<file path="config.mk">
export PLATFORM = asap7
export DESIGN_NAME = trigger_bank
export DESIGN_NICKNAME = d
export VERILOG_FILES = /design/src/rtl/trigger_bank_pkg.sv /design/src/rtl/trigger_channel.sv /design/src/rtl/trigger_bank.sv
export SDC_FILE = /design/constraint.sdc
export NUM_CORES = 1
export LEC_CHECK = 0
export ABC_AREA = 1
export BUFFER_PORTS_ARGS = -buffer_cell BUFx2_ASAP7_75t_R
export CAP_MARGIN = 25
export CORE_MARGIN = 0.75
export CORE_UTILIZATION = 48
export CORNER = TC
export CTS_CLUSTER_DIAMETER = 15
export DETAILED_ROUTE_END_ITERATION = 10
export GPL_ROUTABILITY_DRIVEN = 0
export PLACE_DENSITY = 0.79
export SYNTH_ARGS = -nofsm -noshare
export SYNTH_HDL_FRONTEND = slang
export SYNTH_SLANG_ARGS = --single-unit
</file>
<file path="constraint.sdc">
# times in ps, capacitances in fF
create_clock -name clk -period 365 [get_ports clk]
set_clock_uncertainty 5 [all_clocks]
set_input_delay 18.25 -clock clk [delete_from_list [all_inputs] [get_ports clk]]
set_output_delay 18.25 -clock clk [all_outputs]
set_load 3 [all_outputs]
</file>
<file path="src/rtl/trigger_bank_pkg.sv">
// Shared types, widths and helpers for the trigger bank.
// Optional fire statistics are enabled with TRIGGER_BANK_STATS_EN.
package trigger_bank_pkg;

  localparam int unsigned DELAY_W = 24;
  localparam int unsigned WIDTH_W = 16;
  localparam int unsigned COUNT_W = 8;

  typedef enum logic [1:0] {
    OFF    = 2'd0,
    SINGLE = 2'd1,
    BURST  = 2'd2,
    TOGGLE = 2'd3
  } mode_t;

  typedef struct packed {
    mode_t              mode;
    logic [DELAY_W-1:0] delay;
    logic [WIDTH_W-1:0] width;
    logic [DELAY_W-1:0] period;
    logic [COUNT_W-1:0] count;
  } cfg_t;

  typedef enum logic [1:0] {
    IDLE  = 2'd0,
    DELAY = 2'd1,
    HIGH  = 2'd2,
    LOW   = 2'd3
  } state_t;

  function automatic logic [WIDTH_W-1:0] eff_width(input logic [WIDTH_W-1:0] w);
    return (w == '0) ? WIDTH_W'(1) : w;
  endfunction

  // Low phase length; a period not longer than the pulse leaves exactly one low cycle.
  function automatic logic [DELAY_W-1:0] low_len(input logic [WIDTH_W-1:0] w_eff,
                                                 input logic [DELAY_W-1:0] period);
    logic [DELAY_W-1:0] w_ext;
    w_ext = DELAY_W'(w_eff);
    return (period <= w_ext) ? DELAY_W'(1) : period - w_ext;
  endfunction

  function automatic logic [COUNT_W-1:0] eff_count(input mode_t m, input logic [COUNT_W-1:0] n);
    return (m == BURST && n != '0) ? n : COUNT_W'(1);
  endfunction

endpackage

</file>
<file path="src/rtl/trigger_channel.sv">
// One trigger channel: latches its config on an accepted fire and sequences delay/high/low/toggle.
module trigger_channel
  import trigger_bank_pkg::*;
(
  input  logic clk,
  input  logic resetn,
  input  logic fire,
  input  cfg_t cfg,
  input  logic clear,
  output logic pulse,
  output logic busy,
  output logic overrun,
  output logic accept_c
);

  state_t             state, state_nx;
  logic [DELAY_W-1:0] cnt, cnt_nx;
  logic [COUNT_W-1:0] pulses, pulses_nx;
  mode_t              mode_q, mode_nx;
  logic [WIDTH_W-1:0] width_q, width_nx;
  logic [DELAY_W-1:0] low_q, low_nx;
  logic               pulse_nx, overrun_nx;
  logic               go_high;
  mode_t              hi_mode;
  logic [WIDTH_W-1:0] hi_width;

  always_ff @(posedge clk or negedge resetn) begin
    if (!resetn) begin
      state   <= IDLE;
      cnt     <= '0;
      pulses  <= '0;
      mode_q  <= OFF;
      width_q <= '0;
      low_q   <= '0;
      pulse   <= 1'b0;
      busy    <= 1'b0;
      overrun <= 1'b0;
    end else begin
      state   <= state_nx;
      cnt     <= cnt_nx;
      pulses  <= pulses_nx;
      mode_q  <= mode_nx;
      width_q <= width_nx;
      low_q   <= low_nx;
      pulse   <= pulse_nx;
      busy    <= (state_nx != IDLE);
      overrun <= overrun_nx;
    end
  end

  always_comb begin
    state_nx   = state;
    cnt_nx     = cnt;
    pulses_nx  = pulses;
    mode_nx    = mode_q;
    width_nx   = width_q;
    low_nx     = low_q;
    pulse_nx   = pulse;
    accept_c   = 1'b0;
    go_high    = 1'b0;
    hi_mode    = mode_q;
    hi_width   = width_q;
    // A fire on a non-idle channel is dropped; set beats clear.
    overrun_nx = (fire && state != IDLE) | (overrun & ~clear);

    case (state)
      IDLE: begin
        if (fire && cfg.mode != OFF) begin
          accept_c  = 1'b1;
          mode_nx   = cfg.mode;
          width_nx  = eff_width(cfg.width);
          low_nx    = low_len(eff_width(cfg.width), cfg.period);
          pulses_nx = eff_count(cfg.mode, cfg.count);
          hi_mode   = cfg.mode;
          hi_width  = eff_width(cfg.width);
          if (cfg.delay == '0) begin
            go_high = 1'b1;
          end else begin
            state_nx = DELAY;
            cnt_nx   = cfg.delay;
          end
        end
      end
      DELAY: begin
        if (cnt <= DELAY_W'(1)) go_high = 1'b1;
        else                    cnt_nx  = cnt - DELAY_W'(1);
      end
      HIGH: begin
        if (cnt > DELAY_W'(1)) begin
          cnt_nx = cnt - DELAY_W'(1);
        end else if (mode_q == TOGGLE) begin
          state_nx = IDLE;
          cnt_nx   = '0;
        end else if (pulses > COUNT_W'(1)) begin
          state_nx  = LOW;
          pulse_nx  = 1'b0;
          cnt_nx    = low_q;
          pulses_nx = pulses - COUNT_W'(1);
        end else begin
          state_nx  = IDLE;
          pulse_nx  = 1'b0;
          cnt_nx    = '0;
          pulses_nx = '0;
        end
      end
      LOW: begin
        if (cnt <= DELAY_W'(1)) begin
          state_nx = HIGH;
          pulse_nx = 1'b1;
          cnt_nx   = DELAY_W'(width_q);
        end else begin
          cnt_nx = cnt - DELAY_W'(1);
        end
      end
      default: state_nx = IDLE;
    endcase

    // Toggle mode inverts the held level and spends a single cycle in HIGH.
    if (go_high) begin
      state_nx = HIGH;
      pulse_nx = (hi_mode == TOGGLE) ? ~pulse : 1'b1;
      cnt_nx   = (hi_mode == TOGGLE) ? DELAY_W'(1) : DELAY_W'(hi_width);
    end
  end

endmodule

</file>
<file path="src/rtl/trigger_bank.sv">
// N-channel programmable trigger bank armed by frame ticks.
// Define TRIGGER_BANK_STATS_EN to add per-channel accepted-fire counters.
module trigger_bank
  import trigger_bank_pkg::*;
#(
  parameter int unsigned NUM_CHANNELS = 4
) (
  input  logic                    clk,
  input  logic                    resetn,
  input  logic                    frame_tick_i,
  input  logic [NUM_CHANNELS-1:0] fire_i,
  input  cfg_t [NUM_CHANNELS-1:0] cfg_i,
  input  logic                    clear_i,
  output logic [NUM_CHANNELS-1:0] pulse_o,
  output logic [NUM_CHANNELS-1:0] busy_o,
  output logic [NUM_CHANNELS-1:0] overrun_o
`ifdef TRIGGER_BANK_STATS_EN
  ,
  output logic [31:0]             fire_count_o [NUM_CHANNELS]
`endif
);

  logic [NUM_CHANNELS-1:0] accept;

  for (genvar c = 0; c < int'(NUM_CHANNELS); c++) begin : g_ch
    trigger_channel u_ch (
      .clk      (clk),
      .resetn   (resetn),
      .fire     (frame_tick_i & fire_i[c]),
      .cfg      (cfg_i[c]),
      .clear    (clear_i),
      .pulse    (pulse_o[c]),
      .busy     (busy_o[c]),
      .overrun  (overrun_o[c]),
      .accept_c (accept[c])
    );
  end

`ifdef TRIGGER_BANK_STATS_EN
  // Accepted-fire counters; clear restarts from this cycle's accept.
  always_ff @(posedge clk or negedge resetn) begin
    if (!resetn) begin
      for (int c = 0; c < int'(NUM_CHANNELS); c++) fire_count_o[c] <= '0;
    end else begin
      for (int c = 0; c < int'(NUM_CHANNELS); c++)
        fire_count_o[c] <= (clear_i ? 32'd0 : fire_count_o[c]) + 32'(accept[c]);
    end
  end
`else
  logic unused_accept;
  assign unused_accept = ^accept;
`endif

endmodule

</file>
======== Word level (Yosys, flattened, before mapping) ========
Cells that the tools add are included.
W data, S select, Z words.
cells by class
  $add $sub $neg .......................... 12
  $lt $le $gt $ge ......................... 16
  equality and inequality tests ........... 60
  multiplexer cells ....................... 160
  bitwise logic cells ..................... 17
  reduce and logical (&&, ||, !) cells .... 64
operator list
  kind                     count
  $mux W24                 36
  $pmux W24 S4             4
  $mux W16                 16
  $mux W8                  20
  $gt A24 B1 Y1 const B    4
  $le A24 B1 Y1 const B    4
  $le A24 B16 Y1           4
  $logic_not A24 Y1        4
  $sub A24 B1 Y24 const B  4
  $sub A24 B16 Y24         4
  $mux W2                  36
  $logic_not A16 Y1        4
  $pmux W8 S2              4
  $ne A3 B2 Y1 const B     16
  $eq A2 B2 Y1 const B     20
  $gt A8 B1 Y1 const B     4
  $mux W1                  32
  $reduce_and A4 Y1        8
  $reduce_bool A2 Y1       16
  $reduce_bool A8 Y1       4
  $sub A8 B1 Y8 const B    4
  $ne A3 B1 Y1 const B     8
  $pmux W2 S3              4
  $ne A2 B2 Y1 const B     8
  11 further kinds         61
storage, ports and cells
  register bits ........................... 316
  output and inout bits ................... 12

======== Longest topological paths before layout ========
Gate-level depths: netlist of the first run.
  word-level depth ........................ 7
  gate-level depth with buffers ........... 14
  depth with buffers taken out ............ 13

======== Hierarchy ========
From an unflattened synthesis of the first run, not the netlist that was laid out.
second synthesis, totals
  cells, all modules ...................... 3340
  area, all modules ....................... 409.246 µm²
by module, submodules not included
  module                               times used  cells an instance  area an instance (µm²)  sequential area each (µm²)
  trigger_channel at g_ch[0].u_ch ...  3           835                101.462                 29.947
  trigger_channel at g_ch[3].u_ch      1           831                104.509                 29.947
  trigger_bank                         1           4                  0.350                   0.000

======== Worst setup path before layout of the first run ========
Ideal clock, no wire load.
  path type ............................... flip-flop to flip-flop
  from .................................... register g_ch[3].u_ch.state[1]
  to ...................................... register g_ch[3].u_ch.cnt[12]
  arrival ................................. 341.3 ps
  required time ........................... 337.6 ps
  setup slack ............................. -3.6 ps
  cell stages (with the launch flop) ...... 12
  path buffers ............................ 3
  period minus slack after synthesis ...... 368.6 ps
  cells stage by stage .................... DFFASRHQNx1 AND2x2 INVx3 NOR2x2 BUFx3 NAND2x1 AOI21x1 BUFx3 BUFx3 AOI21x1 OAI21x1 AOI21x1
between the ends
  cells in the longest elaborated chain, start to end .. 5
  elaborated cells on any way between the ends .. 15
  classes of those cells .................. eq/ne: 7; mux: 6; reduce/logical: 2
RTL lines
  what                                                                  RTL line               text
  start, declared                                                       trigger_channel.sv:16  state_t state, state_nx;
  start signal, assigned                                                trigger_channel.sv:39  state <= state_nx;
  parallel branches: the longest is 5 deep, another holds $ne A3 B2 Y1  n/a
  end signal, assigned                                                  trigger_channel.sv:40  cnt <= cnt_nx;
  end, declared                                                         trigger_channel.sv:17  logic [DELAY_W-1:0] cnt, cnt_nx;
Parallel ways; which one is timed is not known.
A chain may end at the register's enable or synchronous reset.

======== Final worst setup path of the first run ========
  from .................................... register g_ch[0].u_ch.cnt[6]
  to ...................................... register g_ch[0].u_ch.pulse
between the ends
  cells in the longest elaborated chain, start to end .. 5
  elaborated cells on any way between the ends .. 10
  classes of those cells .................. order compare: 2; eq/ne: 3; mux: 3; reduce/logical: 2
RTL lines
  what                                            RTL line                                       text
  start, declared                                 trigger_channel.sv:17
  start signal, assigned                          trigger_channel.sv:40
  $le A24 B1 Y1                                   trigger_channel.sv:85, trigger_channel.sv:107
  $mux W1                                         trigger_channel.sv:85                          if (cnt <= DELAY_W'(1)) go_high = 1'b1;
  $pmux W1 S2                                     trigger_channel.sv:66                          case (state)
  $ne A3 B1 Y1 (no line) (tied with other cells)  n/a
  $reduce_and A4 Y1 (no line)                     n/a
  end signal, assigned                            trigger_channel.sv:45                          pulse <= pulse_nx;
  end, declared                                   trigger_channel.sv:10                          output logic pulse,
Parallel ways exist; a longest one is shown, timed or not.

==> flow_summary_export.csv, run 1 <==
group,metric,value,unit
sta,max_freq,2.79,GHz
floorplanning,row_count,106,
floorplanning,io_pins,316,
worst_setup_path,worst-r2r-setup-slack,7,ps
sta,worst_slew_margin_rel,0.479,
sta,postLayoutSetupSlackWorst,7.01,ps
power,power.internal,3.09,mW
yosys,postSynthCellCount,3263,
placement,final_hpwl_dp,7670,microns
placement,detailed_place.area,449,sq um
placement,dpl.cell_count,4196,
placement,numPortBuffers,315,
clock_tree,insertion_delay,96,ps
power,power_density_normalized_to_cell_area,9480,mW/mm^2
worst_setup_path,timing.critical_path.slowest_cell_delay,71,ps
yosys,postSynth.asyncResetShare,1.00,
yosys,syn_area_per_cell,0.122,sq um
min_path,hold_path_depth,5,
worst_setup_path,path_buf_inv,2,
yosys,yosysMostFrequentCell,"INVx1",
worst_setup_path,crit_path_max_fanout,5,
sta,slew_viol_final,0,
clock_tree,cts_tree,"built",
detailed_routing,num_vias,36500,
power,seq_power_share,0.340,
yosys,ys_seq_elements,316,
worst_setup_path,setup.worst_path.class,"register to register",
yosys,mappedNetlistArea,399,sq um
yosys,synth.yosys.warnings,1,
clock_tree,cts.clk_slew.worst_paths,17,ps
layout,stdcell_count,5119,
clock_tree,cts.sinks,316,
layout,fillerInstances,3689,
yosys,area_share_of_the_largest_cell_type_after_synthesis,0.300,
detailed_routing,detail_route.vias_per_cell,7.12,
clock_tree,cts_buffer_depth,3,
worst_setup_path,endpoint_kind,"register",
layout,final_net_count,5148,
power,power,4.96,mW
detailed_routing,m2_length,3480,microns
grt,grt_start_max_net_pins,76,
layout,final_cell_area,523,sq um
floorplanning,die_area,920,sq um
sta,worst_slew_pin_slew,167,ps
sta,worst_hold_slack,2.48,ps
placement,dp_slack,-4.24,ps
sta,min_period,358,ps
power,net-switching-power,1.87,mW
power,clock_power_share,0.165,
min_path,min_path_type,"input pin to register",
worst_setup_path,timing.critical_path.cells,"AND4x1 -> AND3x1 -> NAND2x2 -> NAND2x1 -> BUFx3 -> INVx1 -> AO21x1 -> AO21x1 -> NAND2x1 -> OA21x2",
detailed_routing,m3_routed_length,5810,microns
clock_tree,cts_made_buffers,20,
worst_setup_path,startpoint_type,"register",
sta,setup_total_negative_slack,0,ps
detailed_routing,detailedRoute.firstPassIterationCount,4,
grt,overflow,0,
layout,multi_input_area,248,sq um
status,outcome,"finished, final reports clean",
worst_setup_path,worstPathArrival,426,ps
grt,grt_pass1_vias,33800,
worst_setup_path,reg2reg_depth,10,
power,p_leak,428,nW
floorplanning,die_w,30.3,microns
detailed_routing,routed-wl-m4,1490,microns
detailed_routing,drc,0,
layout,seqCellArea,120,sq um
layout,final_core_utilization,0.635,
layout,insertedDiodeCount,0,
power,power.share.switching,0.377,
power,combPwrFrac,0.495,
sta,report.final.hold_viol_count,0,
worst_setup_path,critPathSlowestCell,"DFFASRHQNx1",
job,drv_cap,0,
worst_setup_path,path_depth,10,
floorplanning,design.core.area,824,sq um
grt,grt_first_pass_wirelength,17200,microns
yosys,synth_area_leaders,"DFFASRHQNx1 30%, OAI21x1 7.6%, AOI21x1 7.6%, NOR2x1 7.1%, NAND2x1 6.7%",
layout,fraction_of_final_layout_cells_sized_beyond_drive_strength_1,0.398,
min_path,holdCritStartpoint,"cfg_i[162]",
yosys,yosys.cell_types.count,46,
layout,layout-area-overhead-vs-synth,31.0,%
yosys,synth_top_area_cell,"DFFASRHQNx1",
worst_setup_path,worstReg2RegStart,"g_ch[0].u_ch.cnt[6]",
detailed_routing,routed_wire_length_per_instance,2.17,microns
yosys,synth_top_flop_cell,"DFFASRHQNx1",
grt,grt_util_all_layers,0.142,
yosys,synth_seq_area_share,0.300,
detailed_routing,final_antenna_net_count,0,
floorplanning,initial_core_util,0.484,
sta,setup_violations,0,
worst_setup_path,timing.critical_path.max_delay_family,"simple AND/OR/NAND/NOR gates",
worst_setup_path,critPathLaunch,"g_ch[0].u_ch.cnt[6]",
clock_tree,ctsRootBufferMaster,"BUFx8",
yosys,ys_top_cells_by_count,"496 x INVx1, 325 x NOR2x1, 316 x DFFASRHQNx1",
detailed_routing,dr.first_iter.drc_count,697,
floorplanning,die_height,30.3,microns
worst_setup_path,worst-endpoint-required,433,ps
power,power.ir.vdd_worst,5.45,mV
sta,part_of_the_cycle_the_worst_path_needs,0.981,
clock_tree,cts.htree.levels,1,
detailed_routing,routed_wirelength,11100,microns
cells in the final DEF, fill, tap and decap left out, types with 114 or more instances in the layout:
cell,count
AND3x1,131
OA21x2,114
AO21x1,215
INVx1,494
NOR2x1,322
BUFx3,152
BUFx2,1186
DFFASRHQNx1,316
NAND2x1,302
XOR2x2,129
TIEHIx1,316
AND2x2,117
AOI21x1,259
OAI21x1,260
tightest hold or removal path, stage by stage:
cell and delay (ps):
BUFx2 16, XOR2x2 23, INVx1 11, XOR2x2 27, AO21x1 19
timing repair:
action | CTS | global route
setup endpoints to repair | 0 | 36
hold buffers | 847 | 24
setup buffers | 0 | 15
endpoints found under the hold margin | 382 | 27
cell families (layout without fill, tap and decap cells):
logic type / after synthesis / after routing / share of synthesized area
AO/OA/AOI/OAI: 1003 / 1003 / 0.282
XOR/XNOR: 184 / 184 / 0.0740
adder cells (fa/ha/maj): 7 / 7 / 0.00303
buffers and inverters: 632 / 1907 / 0.0807
flip-flops: 316 / 316 / 0.300
other: 1 / 316 / 0.000110
AND/OR/NAND/NOR: 1120 / 1120 / 0.260
path summary, 6_finish.rpt:
check                                           to
max                             g_ch[0].u_ch.pulse
max in group asynchronous   g_ch[3].u_ch.mode_q[1]
min                          g_ch[2].u_ch.low_q[6]
min in group asynchronous  g_ch[2].u_ch.width_q[3]
min reg2reg                  g_ch[3].u_ch.low_q[0]
max reg2reg                     g_ch[0].u_ch.pulse
power groups by stage:
stage	registers (mW)	logic (mW)	clock network [mW]
final	1.69	2.45	0.816
after global routing	1.70	2.55	0.849
after CTS	1.68	2.37	0.823
after detailed placement	1.69	2.11	0
after global placement	1.69	2.09	0
after floorplan	1.70	1.68	0
layer usage:
metal  vias up  GRT usage  share of wire
M1       13600          -              -
M2       19500      0.318           0.31
M3        3040      0.314           0.52
M4         356     0.0266           0.13
M5           0     0.0273          0.032
M6           0          0              0
M7           -          0              0
sequential cells by signal, summed over array words and instances, names as in the netlist:
name and cells:
g_ch.u_ch.low_q 96, g_ch.u_ch.pulses 32, g_ch.u_ch.width_q 64, g_ch.u_ch.state 8, g_ch.u_ch.cnt 96, g_ch.u_ch.mode_q 8, g_ch.u_ch.busy 4, g_ch.u_ch.overrun 4
g_ch.u_ch.pulse 4
area by class of cell:
class	count	area share
Sequential cell	316	0.229
Multi-Input combinational cell	2314	0.474
Tap cell	266	0.0148
Clock inverter	9	0.00251
Timing Repair inverter	1	0.000112
Inverter	516	0.0439
Timing Repair Buffer	1355	0.196
Tie cell	316	0.0264
Clock buffer	26	0.0133
(Power assumes the default switching activity.)
==> run 2, diff against run 1 <==
--- a/config.mk
+++ b/config.mk
@@ -7,7 +7,6 @@
 export LEC_CHECK = 0
 export ABC_AREA = 1
 export BUFFER_PORTS_ARGS = -buffer_cell BUFx2_ASAP7_75t_R
-export CAP_MARGIN = 25
 export CORE_MARGIN = 0.75
 export CORE_UTILIZATION = 48
 export CORNER = TC
@@ -15,6 +14,8 @@
 export DETAILED_ROUTE_END_ITERATION = 10
 export GPL_ROUTABILITY_DRIVEN = 0
 export PLACE_DENSITY = 0.79
+export REMOVE_ABC_BUFFERS = 1
 export SYNTH_ARGS = -nofsm -noshare
 export SYNTH_HDL_FRONTEND = slang
 export SYNTH_SLANG_ARGS = --single-unit
+export TNS_END_PERCENT = 1
==> flow_summary_export.csv, run 2 (same netlist as run 1, synthesis figures left out) <==
group,metric,value,unit
floorplanning,die_height,30.3,microns
worst_setup_path,path_depth,10,
worst_setup_path,critPathSlowestCell,"DFFASRHQNx1",
floorplanning,design.core.area,824,sq um
layout,insertedDiodeCount,0,
sta,worst_slew_margin_rel,0.466,
detailed_routing,drc,0,
floorplanning,io_pins,316,
power,net-switching-power,1.83,mW
min_path,min_path_type,"input pin to register",
worst_setup_path,endpoint_kind,"register",
layout,final_core_utilization,0.635,
floorplanning,initial_core_util,0.484,
sta,part_of_the_cycle_the_worst_path_needs,1.01,
sta,report.final.hold_viol_count,0,
status,violations,"negative setup slack",
grt,grt_util_all_layers,0.140,
detailed_routing,dr.first_iter.drc_count,710,
grt,grt_first_pass_wirelength,17100,microns
worst_setup_path,crit_path_max_fanout,53,
layout,layout-area-overhead-vs-synth,31.1,%
clock_tree,cts.sinks,316,
sta,min_period,367,ps
layout,most-common-layout-cells,"1193 x BUFx2, 494 x INVx1, 325 x NOR2x1, 316 x DFFASRHQNx1, 316 x TIEHIx1",
grt,grt_pass1_vias,34000,
worst_setup_path,startpoint_type,"register",
sta,max_freq,2.72,GHz
worst_setup_path,timing.critical_path.cells,"AND2x4 -> INVx2 -> NOR2x2 -> BUFx6f -> NAND2x1 -> BUFx2 -> AO21x1 -> BUFx2 -> OAI21x1 -> BUFx2",
worst_setup_path,worst_r2r_endpoint,"g_ch[2].u_ch.low_q[23]",
placement,final_hpwl_dp,7790,microns
detailed_routing,num_vias,36000,
clock_tree,cts_buffer_depth,3,
power,power.internal,3.10,mW
worst_setup_path,worst-endpoint-required,444,ps
power,clock_power_share,0.167,
sta,slew_viol_final,0,
floorplanning,die_area,920,sq um
power,power_density_normalized_to_cell_area,9420,mW/mm^2
worst_setup_path,worstReg2RegStart,"g_ch[2].u_ch.state[0]",
power,power.ir.vdd_worst,4.41,mV
grt,grt_start_max_net_pins,55,
detailed_routing,routed_wirelength,11000,microns
worst_setup_path,setup.worst_path.class,"register to register",
worst_setup_path,worst-r2r-setup-slack,-2,ps
clock_tree,cts.htree.levels,1,
worst_setup_path,timing.critical_path.mode_cell,"BUFx2",
detailed_routing,detail_route.vias_per_cell,7.02,
layout,fraction_of_final_layout_cells_sized_beyond_drive_strength_1,0.397,
clock_tree,cts_made_buffers,20,
placement,numPortBuffers,315,
layout,final_net_count,5160,
clock_tree,cts.clk_slew.worst_paths,19,ps
detailed_routing,detailedRoute.firstPassIterationCount,4,
sta,setup_violations,1,
power,p_leak,427,nW
sta,worst_hold_slack,2.64,ps
status,outcome,"complete, but fails checks",
power,combPwrFrac,0.493,
worst_setup_path,critPathLaunch,"g_ch[2].u_ch.state[0]",
detailed_routing,final_antenna_net_count,0,
clock_tree,cts_tree,"built",
worst_setup_path,worstPathArrival,446,ps
floorplanning,die_w,30.3,microns
layout,layout_commonest_cell,"BUFx2",
worst_setup_path,timing.critical_path.max_delay_family,"buffers and inverters",
power,seq_power_share,0.340,
clock_tree,ctsRootBufferMaster,"BUFx8",
detailed_routing,routed_wire_length_per_instance,2.14,microns
grt,overflow,0,
sta,worst_slew_pin_slew,171,ps
worst_setup_path,critical_path.endpoint,"g_ch[2].u_ch.low_q[23]",
job,drv_cap,0,
layout,layout_top_registers,"g_ch.u_ch.cnt (96), g_ch.u_ch.low_q (96), g_ch.u_ch.width_q (64)",
worst_setup_path,timing.critical_path.slowest_cell_delay,77,ps
worst_setup_path,path_buf_inv,5,
layout,fillerInstances,3828,
power,power.share.switching,0.372,
clock_tree,insertion_delay,96,ps
worst_setup_path,reg2reg_depth,10,
sta,postLayoutSetupSlackWorst,-2.46,ps
floorplanning,row_count,106,
## run 2: cell types whose count changed in the layout (fill, tap and decap cells not counted), sizes merged
cell	previous run	this run
BUF	1381	1397
INV	524	521
## run 2: power by group through the flow
stage	combinational, mW	sequential (mW)	clock, mW
5_1_grt	2.53	1.69	0.859
3_3_place_gp	2.10	1.69	0
2_1_floorplan	1.65	1.70	0
6_report	2.43	1.67	0.823
3_5_place_dp	2.12	1.69	0
4_1_cts	2.38	1.67	0.829
## run 2: how the worst min path moves through the flow
stage / start / slack, ps / endpoint / depth (start not counted)
after floorplan: resetn / -8 / g_ch[0].u_ch.busy / 0
final: clear_i / 3 / g_ch[1].u_ch.overrun / 5
after CTS: cfg_i[215] / -23 / g_ch[2].u_ch.cnt[19] / 5
after detailed placement: resetn / 24 / g_ch[3].u_ch.width_q[9] / 1
after global placement: resetn / 25 / g_ch[3].u_ch.low_q[9] / 1
after global routing: cfg_i[221] / -0.1 / g_ch[2].u_ch.mode_q[1] / 5
## run 2: timing repair
action	in CTS	in global routing
setup buffers	0	5
endpoints found under the hold margin	495	24
hold buffers	851	26
setup endpoints to repair	0	18
## run 2: metal layers
layer  GRT usage  part of all wire  up-vias  wire length [microns]
M7             0                 0        -                      0
M6             0                 0        0                      0
M5        0.0235             0.029        0                    313
M4        0.0255              0.12      331                   1320
M3         0.317              0.53     2789                   5840
M2         0.308              0.32    19300                   3480
M1             -                 -    13600                      -
## run 2: final cells by class
cell class	count	area (sq um)	share of cell area
Multi-Input combinational cell	2314	247	0.472
Sequential cell	316	120	0.229
Timing Repair Buffer	1368	103	0.197
Inverter	516	23.0	0.0439
Tie cell	316	13.8	0.0264
Tap cell	266	7.76	0.0148
Clock buffer	29	7.42	0.0142
Clock inverter	7	1.14	0.00217
## run 2: worst reg2reg max path, stage by stage, from the launching register on
cell and delay (ps):
DFFASRHQNx1 77, AND2x4 33, INVx2 23, NOR2x2 32, BUFx6f 33, NAND2x1 63, BUFx2 23, AO21x1 15
BUFx2 20, OAI21x1 10, BUFx2 23
## run 2: metrics by stage
| stage | total power [mW] | instance area [sq um] | instances | setup slack, ps | setup TNS [ps] |
|---|---|---|---|---|---|
| finish | 4.93 | 523 | 5132 | -2.46 | -2.46 |
| global route | 5.08 | 523 | 5132 | -3.83 | -4.43 |
| CTS | 4.88 | 521 | 5101 | 4.06 | 0 |
| detailed placement | 3.80 | 450 | 4214 | 12.2 | 0 |
| global placement | 3.78 | 450 | 4214 | 15.4 | 0 |
| floorplan | 3.35 | 404 | 3462 | -383 | -55770 |
==> run 3, diff against run 2 <==
--- a/config.mk
+++ b/config.mk
@@ -13,7 +13,7 @@
 export CTS_CLUSTER_DIAMETER = 15
 export DETAILED_ROUTE_END_ITERATION = 10
 export GPL_ROUTABILITY_DRIVEN = 0
-export PLACE_DENSITY = 0.79
+export PLACE_DENSITY = 0.77
 export REMOVE_ABC_BUFFERS = 1
 export SYNTH_ARGS = -nofsm -noshare
 export SYNTH_HDL_FRONTEND = slang
==> constraint.sdc (replaced) <==
# times in ps, capacitances in fF
create_clock -name clk -period 450 [get_ports clk]
set_clock_uncertainty 5 [all_clocks]
set_input_delay 22.5 -clock clk [delete_from_list [all_inputs] [get_ports clk]]
set_output_delay 22.5 -clock clk [all_outputs]
set_load 3 [all_outputs]
==> flow_summary_export.csv, run 3 (same netlist as run 1, synthesis figures left out) <==
group,metric,value,unit
layout,final_net_count,4964,
min_path,min_path_type,"input pin to register",
worst_setup_path,path_buf_inv,3,
worst_setup_path,endpoint_kind,"register",
clock_tree,cts_made_buffers,20,
sta,worst_slew_pin_slew,201,ps
sta,max_freq,2.29,GHz
worst_setup_path,startpoint_type,"register",
clock_tree,cts.clk_slew.worst_paths,19,ps
floorplanning,row_count,106,
floorplanning,die_height,30.3,microns
sta,setup_violations,0,
worst_setup_path,timing.critical_path.cells,"AND2x2 -> INVx3 -> NOR2x2 -> INVx2 -> OA21x2 -> AO21x1 -> AO21x1 -> AO22x1 -> BUFx2",
layout,insertedDiodeCount,0,
detailed_routing,routed_wirelength,10300,microns
clock_tree,post_cts_setup_bufs,0,
worst_setup_path,critPathSlowestCell,"DFFASRHQNx1",
floorplanning,die_area,920,sq um
clock_tree,cts.sinks,316,
layout,most-common-layout-cells,"1127 x BUFx2, 496 x INVx1, 325 x NOR2x1, 316 x DFFASRHQNx1, 316 x TIEHIx1",
grt,grt_start_max_net_pins,77,
floorplanning,design.core.area,824,sq um
placement,final_hpwl_dp,7480,microns
layout,layout_top_registers,"g_ch.u_ch.cnt (96), g_ch.u_ch.low_q (96), g_ch.u_ch.width_q (64)",
grt,overflow,0,
detailed_routing,drc,0,
worst_setup_path,timing.critical_path.mode_cell,"AO21x1",
grt,grt_pass1_vias,32600,
detailed_routing,final_antenna_net_count,0,
detailed_routing,detail_route.vias_per_cell,7.06,
clock_tree,cts_hold_buffers,803,
worst_setup_path,setup.worst_path.class,"register to register",
detailed_routing,detailedRoute.firstPassIterationCount,4,
sta,slew_viol_final,0,
floorplanning,initial_core_util,0.484,
power,power_density_normalized_to_cell_area,7630,mW/mm^2
status,outcome,"finished, final reports clean",
detailed_routing,routed_wire_length_per_instance,2.09,microns
grt,grt_util_all_layers,0.134,
placement,numPortBuffers,315,
power,p_leak,401,nW
sta,worst_slew_margin_rel,0.373,
layout,final_core_utilization,0.615,
grt,grt_first_pass_wirelength,16400,microns
worst_setup_path,worst-endpoint-required,518,ps
sta,report.final.hold_viol_count,0,
sta,setup_total_negative_slack,0,ps
clock_tree,cts.htree.levels,1,
sta,part_of_the_cycle_the_worst_path_needs,0.970,
worst_setup_path,crit_path_max_fanout,18,
floorplanning,io_pins,316,
detailed_routing,num_vias,34800,
detailed_routing,dr.first_iter.drc_count,645,
layout,layout-area-overhead-vs-synth,26.8,%
clock_tree,cts_buffer_depth,3,
clock_tree,ctsRootBufferMaster,"BUFx8",
floorplanning,die_w,30.3,microns
layout,fraction_of_final_layout_cells_sized_beyond_drive_strength_1,0.371,
worst_setup_path,timing.critical_path.slowest_cell_delay,82,ps
layout,layout_commonest_cell,"BUFx2",
clock_tree,insertion_delay,94,ps
worst_setup_path,worstPathArrival,505,ps
worst_setup_path,timing.critical_path.max_delay_family,"compound AO/OA/AOI/OAI gates",
sta,min_period,437,ps
clock_tree,cts_tree,"built",
power,power.ir.vdd_worst,3.25,mV
sta,setup_repair_after_global_routing_missed_its_margin,"no",
job,drv_cap,0,
run 3: changes by cell type in the layout (fill, tap and decap cells not counted), sizes merged:
cell / change
CKINVDC: -2
BUF: -194
run 3: path summary, 6_finish.rpt:
path | startpoint | to | slack [ps] | depth (start not counted)
max reg2reg | g_ch[3].u_ch.state[1] | g_ch[3].u_ch.pulses[7] | 13 | 9
max | g_ch[3].u_ch.state[1] | g_ch[3].u_ch.pulses[7] | 13 | 9
min reg2reg | g_ch[2].u_ch.low_q[0] | g_ch[2].u_ch.low_q[0] | 54 | 1
min in group asynchronous | resetn | g_ch[0].u_ch.cnt[5] | 11 | 6
max in group asynchronous | resetn | g_ch[1].u_ch.width_q[12] | 343 | 7
min | cfg_i[288] | g_ch[3].u_ch.cnt[18] | 5 | 6
run 3: worst register-to-register path, stage delays in order, from the launching register on:
cell and delay [ps]:
DFFASRHQNx1 82, AND2x2 37, INVx3 32, NOR2x2 60, INVx2 34, OA21x2 28
AO21x1 67, AO21x1 33, AO22x1 21, BUFx2 18
run 3: layout make-up:
type | count | area (sq um)
inverter | 516 | 22.9
clock buffer | 31 | 7.73
multi-input combinational | 2314 | 247
tap | 266 | 7.76
tie | 316 | 13.8
fill | 3954 | 318
sequential | 316 | 120
clock inverter | 5 | 0.394
timing repair buffer | 1172 | 86.7
run 3: metal layers:
layer | vias to the layer above | wire [microns] | global-route usage
M7 | - | 0 | 0
M6 | 0 | 0 | 0
M5 | 0 | 351 | 0.0292
M4 | 305 | 1210 | 0.0203
M3 | 2584 | 5300 | 0.290
M2 | 18700 | 3470 | 0.310
M1 | 13200 | - | -
run 3: power breakdown:
group          internal [mW]  total (mW)  switching, mW  leakage (nW)
clock network          0.360       0.670          0.310          12.3
logic                  0.931        1.78          0.847           331
registers               1.13        1.41          0.286          57.6
run 3: through the flow:
stage	setup WS, ps	hold WS (ps)	power, mW	area, sq um	cells
floorplan	-298	-3.66	2.72	404	3462
global placement	52.8	31.0	2.97	439	4090
detailed placement	48.1	32.3	2.99	439	4090
CTS	28.7	0.0733	3.84	506	4929
global route	11.7	0.473	3.98	506	4936
finish	13.5	4.70	3.86	506	4936
